This design was run with modified .lib files in place of the original ASAP7 PDK's. Gate delays, capacitances and power were changed (see the excerpt below), so these are not the results of the original ASAP7. The PDK's .lef, .gds and wire RC files are unchanged.

[src/rtl/counter_t_sync.sv]
// Modulo up/down counter built from per-bit toggle flip-flops.
// A synchronous load or reset overrides the toggle path.
// t_vec exposes which bits will flip on the coming edge.
// tc flags that the coming edge will wrap the count.

// One counter bit: a toggle flip-flop with synchronous clear and load.
// The complement is held in its own register rather than derived by an
// inverter, so q_inverse is a true registered output.
module counter_t_sync_tff (
  input  logic clk,
  input  logic reset,
  input  logic load,
  input  logic ld_val,
  input  logic t,
  output logic q,
  output logic qn
);

  // Priority inside the bit: clear, then load, then toggle.
  always_ff @(posedge clk) begin
    if (reset) begin
      q  <= 1'b0;
      qn <= 1'b1;
    end else if (load) begin
      q  <= ld_val;
      qn <= ~ld_val;
    end else if (t) begin
      q  <= ~q;
      qn <= ~qn;
    end
  end

endmodule

module counter_t_sync #(
  parameter int WIDTH   = 4,
  parameter int MODULUS = 16
) (
  input  logic             clk,
  input  logic             reset,
  input  logic             en,
  input  logic             up,
  input  logic             load,
  input  logic [WIDTH-1:0] d,
  output logic [WIDTH-1:0] q,
  output logic [WIDTH-1:0] q_inverse,
  output logic [WIDTH-1:0] t_vec,
  output logic             tc
);

  // Largest legal count. It always fits in WIDTH bits because
  // MODULUS is at most 2^WIDTH.
  localparam logic [WIDTH-1:0] MAX = WIDTH'(MODULUS - 1);

  logic             cnt;
  logic [WIDTH-1:0] nxt;
  logic [WIDTH-1:0] ld_val;

  // Count target and toggle enables.
  // Loads of out-of-range values are forced to zero, so q never leaves
  // the range 0..MODULUS-1.
  always_comb begin
    cnt = en && !load && !reset;
    if (up) nxt = (q == MAX)   ? '0  : q + WIDTH'(1);
    else    nxt = (q == '0)    ? MAX : q - WIDTH'(1);
    ld_val = (32'(d) < MODULUS) ? d : '0;
    t_vec  = cnt ? (q ^ nxt) : '0;
    tc     = cnt && (up ? (q == MAX) : (q == '0));
  end

  genvar i;
  generate
    for (i = 0; i < WIDTH; i++) begin : g_bit
      counter_t_sync_tff u_bit (
        .clk    (clk),
        .reset  (reset),
        .load   (load),
        .ld_val (ld_val[i]),
        .t      (t_vec[i]),
        .q      (q[i]),
        .qn     (q_inverse[i])
      );
    end
  endgenerate

endmodule

[config.mk]
export PLATFORM = asap7
export DESIGN_NAME = counter_t_sync
export DESIGN_NICKNAME = d
export VERILOG_FILES = /design/src/rtl/counter_t_sync.sv
export SDC_FILE = /design/constraint.sdc
export NUM_CORES = 1
export LEC_CHECK = 0
export BUFFER_PORTS_ARGS = -buffer_cell BUFx2_ASAP7_75t_R
export CORE_MARGIN = 1.5
export CORE_UTILIZATION = 47
export CORNER = WC
export DETAILED_ROUTE_END_ITERATION = 8
export MAX_ROUTING_LAYER = M5
export PLACE_DENSITY = 0.86
export SYNTH_ARGS = -nofsm -noshare
export SYNTH_HDL_FRONTEND = slang
export SYNTH_SLANG_ARGS = --single-unit
export WC_NLDM_LIB_FILES = /design/modified/asap7sc7p5t_AO_RVT_SS_nldm_211120.lib /design/modified/asap7sc7p5t_INVBUF_RVT_SS_nldm_220122.lib /design/modified/asap7sc7p5t_OA_RVT_SS_nldm_211120.lib /design/modified/asap7sc7p5t_SIMPLE_RVT_SS_nldm_211120.lib /design/modified/asap7sc7p5t_SEQ_RVT_SS_nldm_220123.lib
[constraint.sdc]
# times in ps, capacitances in fF
create_clock -name clk -period 300 [get_ports clk]
set_clock_uncertainty 15 [all_clocks]
set_input_delay 30 -clock clk [delete_from_list [all_inputs] [get_ports clk]]
set_output_delay 30 -clock clk [all_outputs]
set_load 1 [all_outputs]
[asap7_excerpts/config.mk]
# Excerpt of asap7/config.mk
# A value set with ?= is a default, which the design's own settings replace.
export DONT_USE_CELLS          = *x1p*_ASAP7* *xp*_ASAP7*
export DONT_USE_CELLS          += SDF* ICG*
export IO_PLACER_H             ?= M4
export IO_PLACER_V             ?= M5
export MIN_ROUTING_LAYER       ?= M2
export MIN_CLK_ROUTING_LAYER   ?= M4
export MAX_ROUTING_LAYER       ?= M7
[asap7_excerpts/tech.lef]
# Excerpt of asap7/lef/asap7_tech_1x_201209.lef
LAYER M2
  TYPE ROUTING ;
  DIRECTION HORIZONTAL ;
  WIDTH 0.018 ;
  PITCH 0.045 0.036 ;
END M2
LAYER M3
  TYPE ROUTING ;
  DIRECTION VERTICAL ;
  PITCH 0.036 ;
  WIDTH 0.018 ;
END M3
LAYER M4
  TYPE ROUTING ;
  DIRECTION HORIZONTAL ;
  PITCH 0.048 ;
  WIDTH 0.024 ;
END M4
LAYER M5
  TYPE ROUTING ;
  DIRECTION VERTICAL ;
  PITCH 0.048 ;
  WIDTH 0.024 ;
END M5
LAYER M6
  TYPE ROUTING ;
  DIRECTION HORIZONTAL ;
  PITCH 0.064 ;
  WIDTH 0.032 ;
END M6
LAYER M7
  TYPE ROUTING ;
  DIRECTION VERTICAL ;
  PITCH 0.064 ;
  WIDTH 0.032 ;
  TYPE ROUTING ;
  DIRECTION VERTICAL ;
END M7
# Excerpt of asap7/lef/asap7sc7p5t_28_R_1x_220121a.lef
SITE asap7sc7p5t
  CLASS CORE ;
  SIZE 0.054 BY 0.270 ;
END asap7sc7p5t
[asap7_excerpts/setRC.tcl]
# Excerpt of asap7/setRC.tcl
# kohm/um and fF/um, for estimates until the routed wires are extracted.
set_layer_rc -layer M2 -resistance 4.62311E-02 -capacitance 1.84542E-01
set_layer_rc -layer M3 -resistance 3.63251E-02 -capacitance 1.53955E-01
set_layer_rc -layer M4 -resistance 2.03083E-02 -capacitance 1.89434E-01
set_layer_rc -layer M5 -resistance 1.93005E-02 -capacitance 1.71593E-01
set_layer_rc -layer M6 -resistance 1.18619E-02 -capacitance 1.76146E-01
set_layer_rc -layer M7 -resistance 1.25311E-02 -capacitance 1.47030E-01
set_wire_rc -signal -resistance 3.23151E-02 -capacitance 1.73323E-01
set_wire_rc -clock -resistance 5.13971E-02 -capacitance 1.44549E-01
[asap7_excerpts/modified/cells.lib]
/* Modified .lib (not the original ASAP7 values) */
/* An excerpt, not the whole library; the values are the modified ones that the flow read. Cells:
   for some kinds of gate, the type with the most total area after synthesis of the first run. Some
   cells of the worst setup path after synthesis of the first run are included. Some of that path's
   arcs have their delay table, with only the index points near the path's slews and loads. Of an
   arc's conditions, only those that set its delay on the path are kept. The other tables are
   samples, cut to their first index points. Units and nominal conditions, the same in each file,
   are given once. Other cells, attributes and tables are omitted. */
/* /design/modified/asap7sc7p5t_AO_RVT_SS_nldm_211120.lib (modified) */
library (asap7sc7p5t_AO_RVT_SS_nldm_211120) {
  delay_model : table_lookup;
  capacitive_load_unit (1,ff);
  leakage_power_unit : "1pW";
  time_unit : "1ps";
  voltage_unit : "1V";
  input_threshold_pct_fall : 50;
  input_threshold_pct_rise : 50;
  nom_voltage : 0.63;
  output_threshold_pct_fall : 50;
  output_threshold_pct_rise : 50;
  slew_lower_threshold_pct_fall : 10;
  slew_lower_threshold_pct_rise : 10;
  slew_upper_threshold_pct_fall : 90;
  slew_upper_threshold_pct_rise : 90;
  lu_table_template (delay_template_7x7_x1) {
    variable_1 : input_net_transition;
    variable_2 : total_output_net_capacitance;
  }
  cell (AO32x1_ASAP7_75t_R) {
    area : 0.11664;
    leakage_power () {
      value : 3301.48;
    }
    pin (Y) {
      direction : output;
      function : "(A1 * A2 * A3) + (B1 * B2)";
      timing () {
        related_pin : "A1";
        timing_sense : positive_unate;
        timing_type : combinational;
        cell_rise (delay_template_7x7_x1) {
          index_1 ("5, 10, 20");
          index_2 ("0.72, 1.44");
          values ( \
            "29.8304, 35.2519", \
            "31.0852, 36.5208", \
            "33.9068, 39.3313" \
          );
        }
      }
    }
    pin (A1) {
      direction : input;
      capacitance : 0.368913;
    }
    pin (A2) {
      direction : input;
      capacitance : 0.302455;
    }
    pin (A3) {
      direction : input;
      capacitance : 0.340612;
    }
    pin (B1) {
      direction : input;
      capacitance : 0.32816;
    }
    pin (B2) {
      direction : input;
      capacitance : 0.294744;
    }
  }
}
/* /design/modified/asap7sc7p5t_INVBUF_RVT_SS_nldm_220122.lib (modified) */
library (asap7sc7p5t_INVBUF_RVT_SS_nldm_211120) {
  lu_table_template (delay_template_7x7_x1) {
    variable_1 : input_net_transition;
    variable_2 : total_output_net_capacitance;
  }
  power_lut_template (power_template_7x7_x1) {
    variable_1 : input_transition_time;
    variable_2 : total_output_net_capacitance;
  }
  cell (BUFx2_ASAP7_75t_R) {
    area : 0.0729;
    leakage_power () {
      value : 4827.9;
    }
    pin (Y) {
      direction : output;
      function : "A";
      internal_power () {
        related_pin : "A";
        rise_power (power_template_7x7_x1) {
          index_1 ("5, 10");
          index_2 ("1.44, 2.88, 5.76");
          values ( \
            "0.10407, 0.10881, 0.11252", \
            "0.102631, 0.107212, 0.110962" \
          );
        }
      }
    }
    pin (A) {
      direction : input;
      capacitance : 0.5065;
    }
  }
  cell (BUFx6f_ASAP7_75t_R) {
    area : 0.1458;
    pin (Y) {
      direction : output;
      function : "A";
      timing () {
        related_pin : "A";
        timing_sense : positive_unate;
        timing_type : combinational;
        cell_fall (delay_template_7x7_x1) {
          index_1 ("5, 10, 20, 40");
          index_2 ("2.88, 5.76, 11.52");
          values ( \
            "25.3095, 28.9619, 35.0454", \
            "27.3511, 30.9345, 36.9649", \
            "31.1129, 34.7679, 40.8651", \
            "38.5439, 42.2239, 48.2892" \
          );
        }
      }
    }
    pin (A) {
      direction : input;
      capacitance : 1.11924;
    }
  }
  cell (INVx1_ASAP7_75t_R) {
    area : 0.04374;
    leakage_power () {
      value : 1626.46;
    }
    pin (Y) {
      direction : output;
      function : "!A";
      timing () {
        related_pin : "A";
        timing_sense : negative_unate;
        timing_type : combinational;
        cell_rise (delay_template_7x7_x1) {
          index_1 ("5, 10");
          index_2 ("0.72, 1.44, 2.88");
          values ( \
            "7.05458, 10.3825, 16.9539", \
            "8.3109, 11.6618, 18.2407" \
          );
        }
      }
    }
    pin (A) {
      direction : input;
      capacitance : 0.509314;
    }
  }
}
/* /design/modified/asap7sc7p5t_OA_RVT_SS_nldm_211120.lib (modified) */
library (asap7sc7p5t_OA_RVT_SS_nldm_211120) {
  lu_table_template (delay_template_7x7_x1) {
    variable_1 : input_net_transition;
    variable_2 : total_output_net_capacitance;
  }
  cell (OA211x2_ASAP7_75t_R) {
    area : 0.11664;
    pin (Y) {
      direction : output;
      function : "(A1 * B * C) + (A2 * B * C)";
      timing () {
        related_pin : "C";
        timing_sense : positive_unate;
        timing_type : combinational;
        when : "(A1 * A2 * B)";
        cell_fall (delay_template_7x7_x1) {
          index_1 ("10, 20, 40");
          index_2 ("1.44, 2.88, 5.76");
          values ( \
            "51.2003, 56.8538, 65.7222", \
            "54.2302, 59.8931, 68.7179", \
            "60.9107, 66.5419, 75.4074" \
          );
        }
      }
    }
    pin (A1) {
      direction : input;
      capacitance : 0.36654;
    }
    pin (A2) {
      direction : input;
      capacitance : 0.389936;
    }
    pin (B) {
      direction : input;
      capacitance : 0.295603;
    }
    pin (C) {
      direction : input;
      capacitance : 0.303876;
    }
  }
  cell (OA21x2_ASAP7_75t_R) {
    area : 0.10206;
    leakage_power () {
      value : 3294.3;
    }
    pin (Y) {
      direction : output;
      function : "(A1 * B) + (A2 * B)";
    }
    pin (A1) {
      direction : input;
      capacitance : 0.415534;
    }
    pin (A2) {
      direction : input;
      capacitance : 0.439768;
    }
    pin (B) {
      direction : input;
      capacitance : 0.430602;
    }
  }
}
/* /design/modified/asap7sc7p5t_SIMPLE_RVT_SS_nldm_211120.lib (modified) */
library (asap7sc7p5t_SIMPLE_RVT_SS_nldm_211120) {
  lu_table_template (delay_template_7x7_x1) {
    variable_1 : input_net_transition;
    variable_2 : total_output_net_capacitance;
  }
  power_lut_template (power_template_7x7_x1) {
    variable_1 : input_transition_time;
    variable_2 : total_output_net_capacitance;
  }
  cell (AND2x2_ASAP7_75t_R) {
    area : 0.08748;
    leakage_power () {
      value : 5194.46;
    }
    pin (Y) {
      direction : output;
      function : "(A * B)";
    }
    pin (A) {
      direction : input;
      capacitance : 0.344572;
    }
    pin (B) {
      direction : input;
      capacitance : 0.377599;
    }
  }
  cell (AND3x1_ASAP7_75t_R) {
    area : 0.08748;
    pin (Y) {
      direction : output;
      function : "(A * B * C)";
      timing () {
        related_pin : "C";
        timing_sense : positive_unate;
        timing_type : combinational;
        cell_fall (delay_template_7x7_x1) {
          index_1 ("10, 20");
          index_2 ("0.72, 1.44");
          values ( \
            "21.524, 25.1865", \
            "24.802, 28.4592" \
          );
        }
      }
    }
    pin (A) {
      direction : input;
      capacitance : 0.422474;
    }
    pin (B) {
      direction : input;
      capacitance : 0.393572;
    }
    pin (C) {
      direction : input;
      capacitance : 0.392964;
    }
  }
  cell (NAND2x1_ASAP7_75t_R) {
    area : 0.08748;
    leakage_power () {
      value : 2743.53;
    }
    pin (Y) {
      direction : output;
      function : "(!A) + (!B)";
      timing () {
        related_pin : "A";
        timing_sense : negative_unate;
        timing_type : combinational;
        cell_rise (delay_template_7x7_x1) {
          index_1 ("5, 10, 20");
          index_2 ("0.72, 1.44");
          values ( \
            "12.3789, 16.3041", \
            "13.7386, 17.6975", \
            "16.6642, 20.5991" \
          );
        }
      }
      internal_power () {
        related_pin : "B";
        rise_power (power_template_7x7_x1) {
          index_1 ("5, 10, 20");
          index_2 ("0.72, 1.44");
          values ( \
            "0.151737, 0.156483", \
            "0.145505, 0.151448", \
            "0.140666, 0.143872" \
          );
        }
      }
    }
    pin (A) {
      direction : input;
      capacitance : 0.739919;
    }
    pin (B) {
      direction : input;
      capacitance : 0.739555;
    }
  }
  cell (NOR2x1_ASAP7_75t_R) {
    area : 0.08748;
    leakage_power () {
      value : 3435.43;
    }
    pin (Y) {
      direction : output;
      function : "(!A * !B)";
      timing () {
        related_pin : "A";
        timing_sense : negative_unate;
        timing_type : combinational;
        cell_rise (delay_template_7x7_x1) {
          index_1 ("5, 10");
          index_2 ("0.72, 1.44, 2.88");
          values ( \
            "10.598, 14.132, 21.1231", \
            "11.8384, 15.3987, 22.4184" \
          );
        }
      }
    }
    pin (A) {
      direction : input;
      capacitance : 0.902597;
    }
    pin (B) {
      direction : input;
      capacitance : 0.917428;
    }
  }
  cell (OR4x1_ASAP7_75t_R) {
    area : 0.10206;
    leakage_power () {
      value : 2417.1;
    }
    pin (Y) {
      direction : output;
      function : "(A) + (B) + (C) + (D)";
      timing () {
        related_pin : "D";
        timing_sense : positive_unate;
        timing_type : combinational;
        cell_fall (delay_template_7x7_x1) {
          index_1 ("10, 20");
          index_2 ("0.72, 1.44");
          values ( \
            "66.0175, 73.2106", \
            "68.0637, 75.2661" \
          );
        }
      }
    }
    pin (A) {
      direction : input;
      capacitance : 0.432111;
    }
    pin (B) {
      direction : input;
      capacitance : 0.397706;
    }
    pin (C) {
      direction : input;
      capacitance : 0.394565;
    }
    pin (D) {
      direction : input;
      capacitance : 0.409458;
    }
  }
  cell (XOR2x2_ASAP7_75t_R) {
    area : 0.16038;
    leakage_power () {
      value : 6583.06;
    }
    pin (Y) {
      direction : output;
      function : "(A * !B) + (!A * B)";
      timing () {
        related_pin : "A";
        timing_sense : positive_unate;
        timing_type : combinational;
        when : "!B";
        cell_fall (delay_template_7x7_x1) {
          index_1 ("20, 40, 80, 160");
          index_2 ("1.44, 2.88, 5.76");
          values ( \
            "37.3623, 42.0968, 49.7495", \
            "42.8498, 47.5301, 55.1809", \
            "52.5684, 57.4063, 64.9487", \
            "65.9238, 71.04, 79.1389" \
          );
        }
      }
    }
    pin (A) {
      direction : input;
      capacitance : 0.593078;
    }
    pin (B) {
      direction : input;
      capacitance : 0.630809;
    }
  }
}
/* /design/modified/asap7sc7p5t_SEQ_RVT_SS_nldm_220123.lib (modified) */
library (asap7sc7p5t_SEQ_RVT_SS_nldm_220123) {
  lu_table_template (delay_template_7x7) {
    variable_1 : input_net_transition;
    variable_2 : total_output_net_capacitance;
  }
  power_lut_template (passive_power_template_7x1) {
    variable_1 : input_transition_time;
  }
  cell (DFFHQNx1_ASAP7_75t_R) {
    area : 0.2916;
    leakage_power () {
      value : 7052.06;
    }
    pin (QN) {
      direction : output;
      function : "IQN";
      timing () {
        related_pin : "CLK";
        timing_sense : non_unate;
        timing_type : rising_edge;
        cell_fall (delay_template_7x7) {
          index_1 ("5, 10");
          index_2 ("0.72, 1.44, 2.88, 5.76");
          values ( \
            "59.9807, 67.2088, 78.5866, 95.151", \
            "61.5579, 68.7823, 80.1715, 96.7405" \
          );
        }
      }
    }
    pin (CLK) {
      direction : input;
      capacitance : 0.343911;
      internal_power () {
        when : "(!D * !QN)";
        fall_power (passive_power_template_7x1) {
          index_1 ("5, 10");
          values ( \
            "0.370068, 0.368343" \
          );
        }
      }
    }
    pin (D) {
      direction : input;
      capacitance : 0.404039;
    }
    ff (IQN,IQNN) {
      clocked_on : "CLK";
      next_state : "!D";
    }
  }
}
The following results are with the modified .lib, not the original.
# Use of the excerpt's cells after synthesis of the first run
synth_cells_by_type:
  columns: ["cell_type", "n", "total_area_um2"]
  rows:
  - ["DFFHQNx1", 8, 2.333]
  - ["BUFx2", 20, 1.458]
  - ["NAND2x1", 6, 0.525]
  - ["NOR2x1", 6, 0.525]
  - ["INVx1", 11, 0.481]
  - ["XOR2x2", 3, 0.481]
  - ["AND2x2", 5, 0.437]
  - ["OA21x2", 4, 0.408]
  - ["OR4x1", 4, 0.408]
  - ["AND3x1", 4, 0.350]
  - ["AO32x1", 3, 0.350]
  - ["BUFx6f", 2, 0.292]
  - ["OA211x2", 1, 0.117]
  - ["other types (11)", 17, 2.027]
  - ["total", 94, 10.191]

# Worst setup path after synthesis of the first run, arc by arc
# OpenSTA, ideal clock, no wires.
synth_path_start:
  path_type: "register to register"
  launch_clk_at_ps: 0.0
synth_path_arcs:
  columns: ["cell_type", "pins", "edges", "input_slew_ps", "output_load_fF", "arc_delay_ps"]
  rows:
  - ["DFFHQNx1", "CLK->QN", "rise->fall", 0.0, 2.48, 73.8]
  - ["XOR2x2", "A->Y", "fall->fall", 44.2, 0.38, 40.4]
  - ["AND3x1", "C->Y", "fall->fall", 11.7, 1.12, 24.1]
  - ["BUFx6f", "A->Y", "fall->fall", 14.7, 2.88, 29.1]
  - ["OR4x1", "D->Y", "fall->fall", 13.2, 0.30, 62.5]
  - ["OA211x2", "C->Y", "fall->fall", 20.4, 1.12, 53.1]
  - ["BUFx6f", "A->Y", "fall->fall", 20.6, 0.40, 28.2]
synth_capture:
  arrival_time_ps: 311.2
  required_ps: 278.0
  setup_slack_ps: -33.2

The following results are with the modified .lib, not the original.
==> results of run 1 <==
[power breakdown]
group	leakage, uW	internal [uW]	switching [uW]
logic	0.274	10.3	10.4
registers	0.0550	22.9	1.38
clock network	0.00724	6.00	7.34
total	0.336	39.1	19.1
[flip-flops by register name (all words and copies together) (netlist names)]
name            count
g_bit.u_bit.q       4
g_bit.u_bit.qn      4
[worst max-delay path, delay by kind of cell, from the launching register on]
| kind | cells | cell delay (ps) |
|---|---|---|
| xor gates and xnor gates | 1 | 41 |
| and+or+nand+nor | 1 | 47 |
| buffers and inverters | 2 | 81 |
| DFF | 1 | 83 |
[cells in the mapped netlist]
| cell | n |
|---|---|
| AND2x2 | 5 |
| AND3x1 | 4 |
| AND4x1 | 4 |
| AND5x1 | 2 |
| AO211x2 | 1 |
| AO21x1 | 1 |
| AO221x1 | 1 |
| AO32x1 | 3 |
| AOI211x1 | 1 |
| BUFx2 | 20 |
| BUFx3 | 1 |
| BUFx6f | 2 |
| DFFHQNx1 | 8 |
| INVx1 | 11 |
| NAND2x1 | 6 |
| NOR2x1 | 6 |
| NOR3x1 | 1 |
| OA211x2 | 1 |
| OA21x2 | 4 |
| OAI21x1 | 1 |
| OR3x1 | 3 |
| OR4x1 | 4 |
| OR5x1 | 1 |
| XOR2x2 | 3 |
[kinds of logic (layout without fill, tap and decap cells)]
kind of cell	count (synthesis)	in the layout
xor+xnor	3	3
compound gates	13	13
simple gates	36	36
flops	8	8
buf+inv	34	48
[area by class of cell]
class,instances,area (sq um)
Clock buffer,3,0.219
Sequential cell,8,2.33
Inverter,11,0.481
Timing Repair Buffer,34,2.52
Fill cell,110,7.89
Multi-Input combinational cell,52,5.69
Tap cell,32,0.933
[what timing repair did]
action | CTS | global route
endpoints found under the hold margin | 2 | 0
setup buffers | 3 | 1
pin swaps | 5 | 0
endpoints found under the setup margin | 5 | 7
resized for setup | 5 | 1
hold buffers | 2 | 0
[path summary, 6_finish.rpt]
check | cells after the start | from | endpoint | slack (ps)
worst max-delay path | 4 | g_bit[0].u_bit.q | t_vec[1] | -57
worst min-delay path | 3 | d[1] | g_bit[1].u_bit.qn | 9
worst max register to register | 6 | g_bit[0].u_bit.q | g_bit[3].u_bit.qn | -31
worst min register to register | 2 | g_bit[3].u_bit.qn | g_bit[3].u_bit.qn | 80
[cells in the final DEF, fill, tap and decap left out]
cell       n
BUFx3      3
AND4x1     4
AND5x1     2
OR3x1      3
AND3x4     1
OA211x2    1
AND3x2     2
OAI21x1    1
OR4x1      4
AND3x1     1
NAND2x1    6
AO21x1     1
AO211x2    1
BUFx2     34
NOR2x1     6
XOR2x2     3
AOI211x1   1
AO32x1     3
AO221x1    1
AND2x2     5
OA21x2     4
DFFHQNx1   8
NOR3x1     1
INVx1     11
OR5x1      1
[per-layer routing]
| metal | global-route usage (%) | vias to the layer above | wire [um] |
|---|---|---|---|
| M5 | 2.94 | 0 | 17 |
| M3 | 7.79 | 57 | 89 |
| M7 | - | - | 0 |
| M6 | - | 0 | 0 |
| M4 | 1.41 | 15 | 17 |
| M2 | 8.62 | 418 | 76 |
| M1 | - | 333 | - |
[per-stage QoR]
| stage | std cells | TNS, ps | area (sq um) |
|---|---|---|---|
| floorplan | 94 | -21.1 | 10.2 |
| global placement | 131 | -0.602 | 11.3 |
| detailed placement | 131 | -17.4 | 11.3 |
| CTS | 139 | -202 | 12.0 |
| global route | 140 | -319 | 12.2 |
| finish | 140 | -274 | 12.2 |
==> reports/metrics.csv, run 1 <==
stage,metric,value,unit
yosys,synth_area,10.2,sq um
yosys,synth-seq-cells,8,
routing,vias_per_cell,5.88,
yosys,synth_compound_area_share,16.0,%
grt,grt_pass1_wl,314,um
yosys,synth-seq-area-share,22.9,%
grt,grtUsageTotal,5.49,%
timing,setup_violations,7,
grt,grt_max_degree,12,
timing,timing.fmax,2800,MHz
setup_path,crit_arrival,312,ps
timing,worstMarginPinSlew,62.7,ps
yosys,synth_nets,103,
timing,period_needed,357,ps
job,cap_violations,0,
routing,wl_per_cell,1.43,um
setup_path,critPathMaxStageDelay,83,ps
clock_network,cts.path.max_buffers,2,
setup_path,crit_type,reg -> out,
die,rows,16,
clock_network,clkLatencyLatePin,58,ps
yosys,synth_adder_area_share,0,%
routing,antenna_left,0,
layout,antennaDiodeCount,0,
power,total_power,58.6,uW
placement,dp_hpwl,163,um
run_status,outcome,"complete, but fails checks",
placement,place_ws,-11.6,ps
die,dieArea,58.6,sq um
yosys,synth_area_per_cell,0.108,sq um
die,coreArea,20.1,sq um
setup_path,cp_slowest_cell,DFFHQNx1,
timing,rsz0062_at_grt,yes,
timing,drv_slew,0,
setup_path,cp_data_required_time,255,ps
setup_path,crit_chain,"BUFx2, XOR2x2, AND3x2, BUFx2",
layout,final_nets,119,
routing,drtPass1Iterations,3,
run_status,violations,setup timing,
routing,vias,823,
clock_network,clockRootBuffer,BUFx2,
grt,overflow,0,
timing,final.setup.worst_slack,-57.3,ps
yosys,yosys.area_share.simple,33.6,%
layout,layout-drive-gt1-share,50.0,%
placement,port_buffers,21,
yosys,yosys.area.top_type,DFFHQNx1,
layout,syn2layout_area_growth,19.5,%
power,power_density,4810,nW/um^2
routing,wl,200,um
timing,relSlewSlack,80.4,%
die,num_io_pins,22,
layout,post-route-util,60.7,%
grt,grt_pass1_vias,759,
die,start_util,50.8,%
power,p_leak,0.336,uW
routing,first_iter_violations,38,
setup_path,crit_fanout,5,
clock_network,cts-htree-levels,1,
yosys,synth_top_area_share,22.9,%
yosys,synthXorXnorAreaFrac,4.72,%
timing,fin_crit_sh,119,%
clock_network,cts_tree,built,
setup_path,end_kind,output port,
power,peakVddDrop,1560,uV
clock_network,clock_sinks,8,
die,die_w,7.66,um
yosys,synth_comb_area_leader,simple AND/OR/NAND/NOR gates,
routing,drc,0,
die,die-height,7.66,um
placement,gp_routability_congestion,0.488,
yosys,syn_inst,94,
setup_path,cpMostUsedCell,BUFx2,
yosys,synth_cell_types,24,
timing,hold_viol_final,0,
clock_network,cts_made_buffers,3,
min_path,hold_path.class,in -> reg,
setup_path,startpoint_type,register,
clock_network,path_clk_slew,23,ps
timing,timing.hold.ws,9.33,ps
yosys,synth_area_leaders,"DFFHQNx1, BUFx2, NAND2x1",
yosys,yosysWarnings,1,
Note: power is estimated with default switching activity, not from simulation.
==> run 2: changes to the inputs <==
- ABC_AREA: default -> 0
- CELL_PAD_IN_SITES_DETAIL_PLACEMENT: default -> 0
- CELL_PAD_IN_SITES_GLOBAL_PLACEMENT: default -> 1
- CORE_ASPECT_RATIO: default -> 0.6
- CORE_UTILIZATION: 47 -> 35
The following results are with the modified .lib, not the original.
==> run 2 against run 1 <==
The flow still finishes with violations (setup timing); sequential power about the same; count of clock-buffer cells in the layout unchanged; critical path depth grew 1; maximum frequency increased by 0.76%; critical path type unchanged; register-to-register slack gained 6 ps; via count is 6.4% higher; final cell count increased by 3.6%; wire length is 16% higher.
==> reports/metrics.csv, run 2 (synthesis gave the netlist of run 1 again) <==
stage,metric,value,unit,change
run_status,outcome,"complete, but fails checks",,
run_status,violations,setup timing,,
placement,gp_routability_congestion,0.533,,+9.3%
routing,vias,876,,+6.4%
die,rows,15,,-1
timing,timing.fmax,2820,MHz,+0.76%
timing,setup_violations,8,,+1
setup_path,crit_fanout,3,,-2
grt,grt_max_degree,11,,-1
die,die_w,9.97,um,+30%
layout,reg_top3,"g_bit.u_bit.q (4), g_bit.u_bit.qn (4)",,
layout,antennaDiodeCount,0,,unchanged
timing,fin_crit_sh,118,%,-0.90 points
layout,syn2layout_area_growth,28.8,%,
routing,wl_per_cell,1.59,um,+12%
routing,drc,0,,unchanged
timing,worstMarginPinSlew,63.0,ps,+0.338 ps
timing,timing.hold.ws,5.41,ps,-3.92 ps
die,die-height,7.18,um,-6.2%
clock_network,cts-htree-levels,1,,unchanged
placement,port_buffers,21,,unchanged
timing,relSlewSlack,80.3,%,-0.11 points
routing,wl,231,um,+16%
timing,period_needed,355,ps,-2.71 ps
timing,hold_viol_final,0,,unchanged
timing,drv_slew,0,,unchanged
layout,layout-drive-gt1-share,53.0,%,+3.0 points
routing,vias_per_cell,6.04,,+2.8%
die,start_util,36.4,%,-14 points
timing,final.setup.worst_slack,-54.6,ps,+2.71 ps
grt,overflow,0,,unchanged
layout,final_nets,126,,+5.9%
routing,antenna_left,0,,unchanged
setup_path,end_kind,output port,,
timing,rsz0062_at_grt,yes,,
clock_network,cts_tree,built,,
die,num_io_pins,22,,unchanged
job,cap_violations,0,,unchanged
min_path,hold_path.class,in -> reg,,
power,p_leak,0.409,uW,+22%
grt,grt_pass1_wl,368,um,+17%
setup_path,crit_buf_inv,2,,unchanged
clock_network,cts.path.max_buffers,2,,unchanged
clock_network,path_clk_slew,26,ps,+2 ps
layout,layout_common_cells,"BUFx2, INVx1, DFFHQNx1, BUFx3",,
clock_network,clockRootBuffer,BUFx2,,
layout,fillers,145,,+32%
setup_path,cp_data_required_time,255,ps,about the same
layout,ff_latch_area,2.33,sq um,unchanged
clock_network,cts_made_buffers,3,,unchanged
routing,first_iter_violations,20,,-47%
placement,place_ws,-9.38,ps,+2.26 ps
setup_path,critPathMaxStageDelay,81,ps,-2 ps
setup_path,startpoint_type,register,,
grt,grt_pass1_vias,787,,+3.7%
setup_path,crit_arrival,310,ps,-3 ps
power,power_density,4710,nW/um^2,-2.0%
grt,grtUsageTotal,5.34,%,-0.16 points
layout,multiInputGateArea,5.89,sq um,+3.6%
die,coreArea,28.0,sq um,+40%
setup_path,critPathTopFamily,simple AND/OR/NAND/NOR gates,,
power,peakVddDrop,898,uV,-42%
routing,drtPass1Iterations,2,,-1
setup_path,crit_type,reg -> out,,
layout,final_common_cell,BUFx2,,
placement,dp_hpwl,167,um,+2.8%
clock_network,clock_sinks,8,,unchanged
setup_path,cp_slowest_cell,OR4x1,,
die,dieArea,71.6,sq um,+22%
clock_network,clkLatencyLatePin,58,ps,about the same
setup_path,crit_chain,"INVx1, OR4x1, NAND2x1, AND2x2, BUFx3",,
## run 2: timing repair
action	4_1_cts	5_1_grt
hold buffers	1	0
endpoints found under the setup margin	4	9
endpoints found under the hold margin	1	0
gates resized for setup	19	2
setup buffers	7	3
pin swaps	9	3
## run 2: worst paths after layout
path / slack (ps) / start / cells after the start / to
worst max-delay path: -55 / g_bit[2].u_bit.q / 5 / t_vec[3]
worst min-delay path: 5 / load / 3 / g_bit[0].u_bit.q
worst max register to register: -24 / g_bit[2].u_bit.q / 7 / g_bit[3].u_bit.qn
worst min register to register: 81 / g_bit[3].u_bit.qn / 2 / g_bit[3].u_bit.qn
## run 2: worst reg2reg max path, stage delays in order, from the launching register on
cell and delay [ps]:
DFFHQNx1 77, INVx1 15, OR4x1 81, NAND2x1 23, BUFx2 33, BUFx2 30, BUFx2 29, AOI211x1 19
## run 2: routing by layer
layer  wire length [um]  GRT usage, %  vias to the layer above
M7                    0             -                        -
M3                   89          6.48                       75
M2                   98          9.36                      444
M6                    0             -                        0
M5                   12          1.96                        0
M1                    -             -                      347
M4                   31          2.48                       10
## run 2: power breakdown
part | switching (uW) | internal (uW)
Sequential | 1.40 | 22.9
Combinational | 11.3 | 12.1
Clock | 7.70 | 6.01
## run 2: through the flow
| step | total power [uW] | util [%] | instance area [sq um] | std cells | setup TNS [ps] |
|---|---|---|---|---|---|
| 4_1_cts | 61.3 | 46.0 | 12.9 | 142 | -163 |
| 6_report | 61.8 | 46.9 | 13.1 | 145 | -225 |
| 3_5_place_dp | 44.5 | 40.8 | 11.4 | 131 | -11.6 |
| 5_1_grt | 64.8 | 46.9 | 13.1 | 145 | -301 |
| 3_3_place_gp | 44.4 | 40.8 | 11.4 | 131 | -2.39 |
| 2_1_floorplan | 41.3 | - | 10.2 | 94 | -21.1 |
## run 2: final cells by class
| cell class | count | area share (%) |
|---|---|---|
| timing repair buffer | 41 | 25.3 |
| inverter | 11 | 3.67 |
| multi-input combinational | 52 | 44.9 |
| tap | 30 | 6.67 |
| sequential | 8 | 17.8 |
| clock buffer | 3 | 1.67 |
==> run 3: changes to the inputs <==
- CORE_ASPECT_RATIO: 0.6 -> default
- CORE_UTILIZATION: 35 -> 33
- PLACE_DENSITY: 0.86 -> 0.84
- SYNTH_HIERARCHICAL: default -> 1
- SYNTH_MINIMUM_KEEP_SIZE: default -> 0
The following results are with the modified .lib, not the original.
==> run 3 against run 2 <==
The flow still finishes with violations (setup timing); maximum frequency decreased by 1.2%; critical path type unchanged; clock power decreased by 4%; power fell by 15%; sequential power is 6% lower; final cell count decreased by 4.8%; wire length is 31% lower; first-iteration DRC count decreased by 90%; worst setup slack got worse by 4.4 ps; final area is 11% lower; core utilization increased by 1.3 points.
==> reports/metrics.csv, run 3 <==
stage,metric,value,unit,change
timing,setup_violations,10,,+2
grt,grt_util_m4,2.48,%,-0.0032 points
min_path,hold_depth,3,,unchanged
setup_path,rr_worst_depth,8,,+1
job,cap_violations,0,,unchanged
run_status,outcome,"complete, but fails checks",,
yosys,synth_cell_types,17,,-29%
die,start_util,34.4,%,-2.0 points
die,rows,18,,+3
timing,fin_crit_sh,120,%,+1.5 points
yosys,syn_inst,68,,-28%
grt,grt_max_degree,13,,+2
clock_network,clkLatencyLatePin,58,ps,about the same
yosys,synth_top_area_share,28.1,%,+5.2 points
layout,multiInputGateArea,4.40,sq um,-25%
layout,reg_top3,"g_bit.u_bit/q (4), g_bit.u_bit/qn (4)",,
layout,layout_common_cells,"BUFx2, INVx1, DFFHQNx1",,
clock_network,cts_tree,built,,
grt,grtUsageTotal,4.24,%,-1.1 points
yosys,synth.most_common_cell,INVx1,,
power,switching_power,15.1,uW,-26%
grt,use_m2,6.75,%,-2.6 points
clock_network,cts.path.max_buffers,2,,unchanged
clock_network,clockRootBuffer,BUFx2,,
clock_network,clock_sinks,8,,unchanged
placement,gp_routability_congestion,0.560,,+5.1%
grt,grt_pass1_wl,268,um,-27%
power,clkPwrFrac,25.0,%,+2.8 points
routing,vias_per_cell,4.43,,-27%
run_status,violations,setup timing,,
grt,overflow,0,,unchanged
min_path,holdCritStartpoint,reset,,
setup_path,timing.rr.start,g_bit[0].u_bit/q,,
yosys,synth_area_leaders,"DFFHQNx1, BUFx6f, OA21x2",,
routing,vias,611,,-30%
setup_path,crit_type,reg -> out,,
grt,grt_pass1_vias,626,,-20%
grt,grt_util_m3,5.52,%,-0.96 points
power,p_int,37.1,uW,-9.4%
routing,drc,0,,unchanged
die,coreArea,24.1,sq um,-14%
timing,hold_viol_final,0,,unchanged
setup_path,worstSetupStartpoint,g_bit[0].u_bit/q,,
yosys,synthFlopType,DFFHQNx1,,
die,die_w,8.01,um,-20%
layout,ff_latch_area,2.33,sq um,unchanged
power,swShare,28.8,%,-4.3 points
layout,final_common_cell,BUFx2,,
yosys,synth-seq-area-share,28.1,%,+5.2 points
yosys,synth_area_per_cell,0.122,sq um,+13%
setup_path,startpoint_type,register,,
die,die-height,8.01,um,+12%
setup_path,cp_data_required_time,255,ps,about the same
timing,timing.hold.ws,18.6,ps,+13.2 ps
yosys,async_flop_share,0,%,unchanged
power,power_density,4530,nW/um^2,-3.9%
yosys,synth_area,8.30,sq um,-19%
routing,drtPass1Iterations,2,,unchanged
setup_path,end_kind,output port,,
power,p_leak,0.357,uW,-13%
die,num_io_pins,22,,unchanged
timing,rsz0062_at_grt,yes,,
yosys,synth_nets,77,,-25%
layout,fillers,129,,-11%
routing,wl_per_cell,1.15,um,-28%
layout,layout-drive-gt1-share,59.8,%,+6.8 points
min_path,hold_path.class,in -> reg,,
timing,worstMarginPinSlew,66.3,ps,+3.27 ps
timing,period_needed,359,ps,+4.37 ps
yosys,synth-seq-cells,8,,unchanged
die,dieArea,64.2,sq um,-10%
placement,dp_hpwl,129,um,-23%
clock_network,cts-htree-levels,1,,unchanged
timing,relSlewSlack,79.3,%,-1.0 points
yosys,yosys.area.top_type,DFFHQNx1,,
clock_network,path_clk_slew,23,ps,-3 ps
timing,final.setup.worst_slack,-59.0,ps,-4.37 ps
routing,antenna_left,0,,unchanged
grt,busiest_layer,M2,,
routing,wl,159,um,-31%
timing,timing.fmax,2790,MHz,-1.2%
setup_path,crit_fanout,4,,+1
placement,place_ws,-14.6,ps,-5.23 ps
power,pwr-share-seq,43.6,%,+4.3 points
power,peakVddDrop,2000,uV,+120%
layout,final_nets,113,,-10%
timing,drv_slew,0,,unchanged
clock_network,cts_made_buffers,3,,unchanged
setup_path,crit_arrival,314,ps,+4 ps
placement,port_buffers,21,,unchanged
yosys,yosysWarnings,36,,+35
routing,first_iter_violations,2,,-90%
layout,antennaDiodeCount,0,,unchanged
yosys,synth_common_cells,"INVx1, DFFHQNx1, BUFx6f, OA21x2, NOR2x1",,
power,p_comb_share,31.4,%,-7.1 points
layout,syn2layout_area_growth,40.1,%,
==> run 3: cell type report <==
| class | instances | area share (%) |
|---|---|---|
| repair buffers | 39 | 26.5 |
| inverters | 12 | 4.64 |
| multi-input cells | 40 | 37.9 |
| clock buffers | 3 | 1.88 |
| well taps | 36 | 9.03 |
| flip-flops and latches | 8 | 20.1 |
==> run 3: metal layers <==
metal  share of wire (%)  routed length [um]  up-vias
M7                     0                   0        -
M1                     -                   -      264
M5                   4.4                   7        0
M2                    43                  68      310
M6                     0                   0        0
M4                    11                  18        9
M3                    42                  66       28
==> run 3: cells by family after synthesis <==
group | Yosys count | synth area share [%]
AO/OA/AOI/OAI | 11 | 12.8
XOR/XNOR | 9 | 18.1
flip-flops | 8 | 28.1
buffers and inverters | 20 | 19.5
AND/OR/NAND/NOR | 20 | 21.4
==> run 3: power groups by stage <==
stage	clock network [uW]	logic (uW)	registers, uW
detailed placement	0	15.2	23.5
finish	13.1	16.5	22.9
global placement	0	15.0	23.5
global route	14.4	17.6	23.0
CTS	13.3	16.8	22.9
floorplan	0	11.1	23.4
==> run 3: metrics by stage <==
stage                     cell area [sq um]  power [uW]  util (%)  TNS, ps  cells
after floorplan                        8.44        34.5         -     -141     68
after global placement                 10.7        38.6      44.1    -20.3    128
after detailed placement               10.7        38.7      44.1    -30.4    128
after CTS                              11.6        53.0      48.1     -346    138
after global routing                   11.6        55.1      48.1     -452    138
final                                  11.6        52.6      48.1     -364    138
==> run 3: worst max-delay path, cell delays in order, from the launching register on <==
cell      delay, ps
DFFHQNx1         76
INVx2            14
OR4x1            69
BUFx3            36
NOR2x1           10
OA21x2           26
BUFx3            26
==> run 3: path summary, 6_finish.rpt <==
path / endpoint / slack (ps)
hold reg to reg: g_bit[3].u_bit/q / 100
hold / removal: g_bit[3].u_bit/q / 19
setup reg to reg: g_bit[3].u_bit/qn / -35
setup / recovery: tc / -59
==> run 3: what timing repair did <==
item / CTS / global route
endpoints found under the setup margin: 8 / 10
setup buffers: 3 / 0
hold buffers: 4 / 0
pin swaps: 6 / 2
cloned: 0 / 0
endpoints found under the hold margin: 4 / 0
resized for setup: 9 / 0
